--- src/rtl/rptr_ctrl_ae.sv ---
// rptr_ctrl_ae: read-side pointer controller for an async FIFO (rclk domain).
// Ports:
//   rclk, rrst (async, active-high), r_en, uf_clr, g_wptr_sync (synced Gray wptr)
//   b_rptr, g_rptr, r_addr, empty, almost_empty, rd_count, underflow
module rptr_ctrl_ae #(
    parameter int PTR_WIDTH = 3,
    parameter int AE_THRESH = 1
) (
    input  logic                 rclk,
    input  logic                 rrst,
    input  logic                 r_en,
    input  logic                 uf_clr,
    input  logic [PTR_WIDTH:0]   g_wptr_sync,
    output logic [PTR_WIDTH:0]   b_rptr,
    output logic [PTR_WIDTH:0]   g_rptr,
    output logic [PTR_WIDTH-1:0] r_addr,
    output logic                 empty,
    output logic                 almost_empty,
    output logic [PTR_WIDTH:0]   rd_count,
    output logic                 underflow
);

    localparam int W = PTR_WIDTH + 1;
    localparam logic [W-1:0] AE_T = W'(AE_THRESH);

    // Gray to binary: each bit is the XOR of all Gray bits at or above it.
    function automatic logic [W-1:0] gray2bin(input logic [W-1:0] g);
        logic [W-1:0] b;
        b[W-1] = g[W-1];
        for (int i = W - 2; i >= 0; i--) begin
            b[i] = b[i+1] ^ g[i];
        end
        return b;
    endfunction

    logic           rd_fire;
    logic [W-1:0]   b_next;
    logic [W-1:0]   g_next;
    logic [W-1:0]   w_bin;
    logic [W-1:0]   occ_next;
    logic           empty_next;
    logic           ae_next;
    logic           uf_next;

    always_comb begin
        rd_fire    = r_en & ~empty;
        b_next     = b_rptr + {{PTR_WIDTH{1'b0}}, rd_fire};
        g_next     = b_next ^ (b_next >> 1);
        w_bin      = gray2bin(g_wptr_sync);
        // Modulo subtraction: wrap bit makes a full FIFO read as DEPTH.
        occ_next   = w_bin - b_next;
        empty_next = (g_next == g_wptr_sync);
        ae_next    = (occ_next <= AE_T);
        // A new underflow event outranks a simultaneous clear.
        uf_next    = underflow;
        if (r_en & empty) begin
            uf_next = 1'b1;
        end else if (uf_clr) begin
            uf_next = 1'b0;
        end
    end

    always_ff @(posedge rclk or posedge rrst) begin
        if (rrst) begin
            b_rptr       <= '0;
            g_rptr       <= '0;
            empty        <= 1'b1;
            almost_empty <= 1'b1;
            rd_count     <= '0;
            underflow    <= 1'b0;
        end else begin
            b_rptr       <= b_next;
            g_rptr       <= g_next;
            empty        <= empty_next;
            almost_empty <= ae_next;
            rd_count     <= occ_next;
            underflow    <= uf_next;
        end
    end

    assign r_addr = b_rptr[PTR_WIDTH-1:0];

endmodule

--- config.mk ---
export PLATFORM = ihp-sg13g2
export DESIGN_NAME = rptr_ctrl_ae
export DESIGN_NICKNAME = d
export VERILOG_FILES = /design/src/rtl/rptr_ctrl_ae.sv
export SDC_FILE = /design/constraint.sdc
export NUM_CORES = 1
export LEC_CHECK = 0
export BUFFER_PORTS_ARGS = -buffer_cell sg13g2_buf_4
export CAP_MARGIN = 30
export CORE_AREA = 17 17 84 87
export CTS_CLUSTER_SIZE = 5
export DETAILED_ROUTE_END_ITERATION = 16
export DIE_AREA = 0 0 101 104
export PLACE_DENSITY = 0.6
export SETUP_SLACK_MARGIN = 0.3
export SYNTH_ARGS = -nofsm -noshare
export SYNTH_HDL_FRONTEND = slang
export SYNTH_SLANG_ARGS = --single-unit
--- constraint.sdc ---
create_clock -name rclk -period 2.75 [get_ports rclk]
set_input_delay 0 -clock rclk [delete_from_list [all_inputs] [get_ports rclk]]
set_output_delay 0 -clock rclk [all_outputs]
set_load 0.01 [all_outputs]
==> impl_metrics.env <==
export IMPL_cp_slowest_cell="xnor2_1"
export IMPL_gp_congestion=0.478
export IMPL_synth_area_top_cells="dfrbpq_1 46%, xnor2_1 12%, nor2_1 3.9%, xor2_1 3.9%, a21oi_1 3.6%"
export IMPL_status="completed"
export IMPL_setup_worst_path_class="reg2reg"
export IMPL_critPathTopFamily="compound AO/OA/AOI/OAI gates"
export IMPL_detailed_place_hpwl_mm=2.26
export IMPL_grt_use_total_pct=3.96
export IMPL_tightest_slew_ps=342
export IMPL_max_slew_margin_pct=86.4
export IMPL_insertion_delay_ps=170
export IMPL_placed_area_um2=1830
export IMPL_htree_levels=1
export IMPL_overflow=0
export IMPL_wirelength_mm=2.85
export IMPL_fin_setup_tns_ps=0
export IMPL_cp_endpoint="empty$_DFF_PP1_"
export IMPL_synthToLayoutAreaGrowth_pct=26.2
export IMPL_grt_max_degree=9
export IMPL_fin_nets=128
export IMPL_period_share_pct=58.2
export IMPL_cts_tree="built"
export IMPL_drv_cap=0
export IMPL_p_leak_nw=177
export IMPL_rsz0062_at_grt="no"
export IMPL_post_cts_repair_setup_buffers=0
export IMPL_synth_top_area_share_pct=45.9
export IMPL_portBuffers=25
export IMPL_row_count=18
export IMPL_grt_pass1_vias=698
export IMPL_cp_depth=8
export IMPL_period_minus_slack_ps=1600
export IMPL_synth_seq_cells=14
export IMPL_fanout_violations=0
export IMPL_fillers=284
export IMPL_worst_setup_path_start_kind="flip-flop"
export IMPL_max_stage_delay_ps=280
export IMPL_syn_inst=90
export IMPL_timing_hold_ws_ps=75.3
export IMPL_worst_slack_ps=1150
export IMPL_wl_metal2_mm=1.69
export IMPL_nWellTaps=0
export IMPL_seq_area_frac_synth_pct=45.9
export IMPL_die_x_um=101
export IMPL_yosys_warnings=1
export IMPL_start_util_pct=32.9
export IMPL_die_area_um2=10500
export IMPL_core_um2=4540
export IMPL_vdd_drop_max_v=0.00316
export IMPL_cp_startpoint="b_rptr[0]$_DFF_PP0_"
export IMPL_cp_common_cell="a21oi_1"
export IMPL_die_h_um=104
export IMPL_place_ws_ps=1190
export IMPL_grt_pass1_wl_mm=4.59
export IMPL_skew_ps=0.866
export IMPL_num_antenna_cells=0
export IMPL_timing_rr_start="b_rptr[0]$_DFF_PP0_"
export IMPL_setup_violations=0
export IMPL_hold_class="in2reg"
export IMPL_postRouteAntennaNets=0
export IMPL_slew_viol_final=0
export IMPL_syn_nets=98
export IMPL_cts_buffers=3
export IMPL_wl_per_cell_um=24.1
export IMPL_r2r_end="empty$_DFF_PP1_"
export IMPL_rr_worst_depth=8
export IMPL_reg2reg_setup_slack_ps=1150
export IMPL_synth_area_um2=1500
export IMPL_vias=685
export IMPL_remaining_drc_errors=0
export IMPL_cts_sinks=14
export IMPL_cts_hold_buffers=0
export IMPL_drive_above_1_share_pct=27.1
export IMPL_antenna_found_initial=0
export IMPL_wl_metal4_um=28
export IMPL_powerDensity_nw_per_um2=525
export IMPL_path_cells="buf_1, and4_2, xnor2_1, inv_1, a21oi_1, or3_1, a21oi_1, o21ai_1"
export IMPL_max_freq_mhz=625
export IMPL_critPathArrivalTime_ps=1630
export IMPL_cp_required_ps=2780
export IMPL_syn_area_per_cell_um2=16.6
export IMPL_endpoint_kind="flip-flop"
export IMPL_cts_buffer_depth=2
export IMPL_io_pins=26
export IMPL_fin_area_um2=1890
export IMPL_drtIter0Drc=52
export IMPL_wl_metal3_mm=1.13
export IMPL_synth_distinct_cells=22
export IMPL_finalHoldViolations=0
export IMPL_drt_vias_per_instance=5.81
export IMPL_cts_root_buffer="buf_2"
export IMPL_synth_top_area_cell="dfrbpq_1"
export IMPL_post_cts_resized=0
export IMPL_path_clk_slew_ps=70
export IMPL_cp_num_buf_inv=2
export IMPL_crit_path_max_fanout=6
export IMPL_register_area_um2=686
export IMPL_multi_input_area_um2=713
export IMPL_firstDrtPassIters=4
==> flip-flops by register name, indices dropped and copies added, names as in the netlist <==
register and cells:
g_rptr 3, b_rptr 4, almost_empty 1, empty 1
rd_count 4, underflow 1
==> cells in the final DEF (no fill, tap or decap), types with 4 or more instances in the layout <==
cell / instances
o21ai_1: 5
nor3_1: 4
dfrbpq_1: 14
nand2_1: 5
xnor2_1: 12
xor2_1: 4
a21oi_1: 6
nor2_1: 8
buf_4: 25
inv_1: 8
==> kinds of logic (layout without fill, tap and decap cells) <==
| group | count (synthesis) | count (layout) | synth area share [%] |
|---|---|---|---|
| AOI/OAI and AO/OA | 19 | 19 | 13.3 |
| buffers and inverters | 13 | 41 | 6.43 |
| DFF | 14 | 14 | 45.9 |
| muxes | 3 | 3 | 3.88 |
| and+or+nand+nor | 25 | 25 | 14.9 |
| xor gates and xnor gates | 16 | 16 | 15.5 |
==> worst min-delay path by stage <==
stage | startpoint | to | slack [ps] | depth (start not counted)
2_1_floorplan | uf_clr | underflow$_DFFE_PP0P_ | 120 | 2
3_3_place_gp | r_en | underflow$_DFFE_PP0P_ | 200 | 2
3_5_place_dp | r_en | underflow$_DFFE_PP0P_ | 200 | 2
4_1_cts | r_en | underflow$_DFFE_PP0P_ | 10 | 2
5_1_grt | g_wptr_sync[0] | rd_count[2]$_DFF_PP0_ | 80 | 3
6_report | g_wptr_sync[0] | rd_count[2]$_DFF_PP0_ | 80 | 3
==> metrics by stage <==
step                      power [mW]  std cells  util, %
after floorplan                0.736         90        -
after global placement         0.930        113     40.2
after detailed placement       0.937        113     40.2
after CTS                      0.995        116     40.8
after global routing            1.06        118     41.6
final                          0.991        118     41.6
==> final cells by class <==
| type | instances | area share, % |
|---|---|---|
| Clock buffer | 3 | 1.44 |
| Inverter | 8 | 2.31 |
| Multi-Input combinational cell | 63 | 37.8 |
| Sequential cell | 14 | 36.3 |
| Timing Repair Buffer | 30 | 22.1 |
==> routing by layer <==
layer,vias to the layer above,global-route usage [%],share of wire [%]
Metal5,-,0,0
Metal3,8,5.29,40
Metal4,0,0,0.98
Metal2,308,11.6,59
Metal1,369,-,-
==> power breakdown <==
group          switching [mW]  total (mW)  internal (mW)
Combinational           0.223       0.478          0.255
Sequential             0.0452       0.453          0.408
Clock                  0.0371      0.0592         0.0219
==> worst min-delay path, cell delays in order <==
cell and delay, ps:
buf_4 80, a221oi_1 80, xnor2_1 50
==> cells in the mapped netlist <==
library cell,number
and3_1,2
nand2_1,5
or3_1,1
and2_1,2
dfrbpq_1,14
inv_1,8
a221oi_1,2
and4_2,1
mux2_1,1
and2_2,1
a21oi_1,6
nor2b_1,1
xor2_1,4
a22oi_1,3
nor2_1,8
nor3_1,4
xnor2_1,12
o21ai_1,5
mux2_2,2
buf_8,1
buf_1,4
a21o_1,3
No activity file was read; power rests on OpenSTA's default activity.
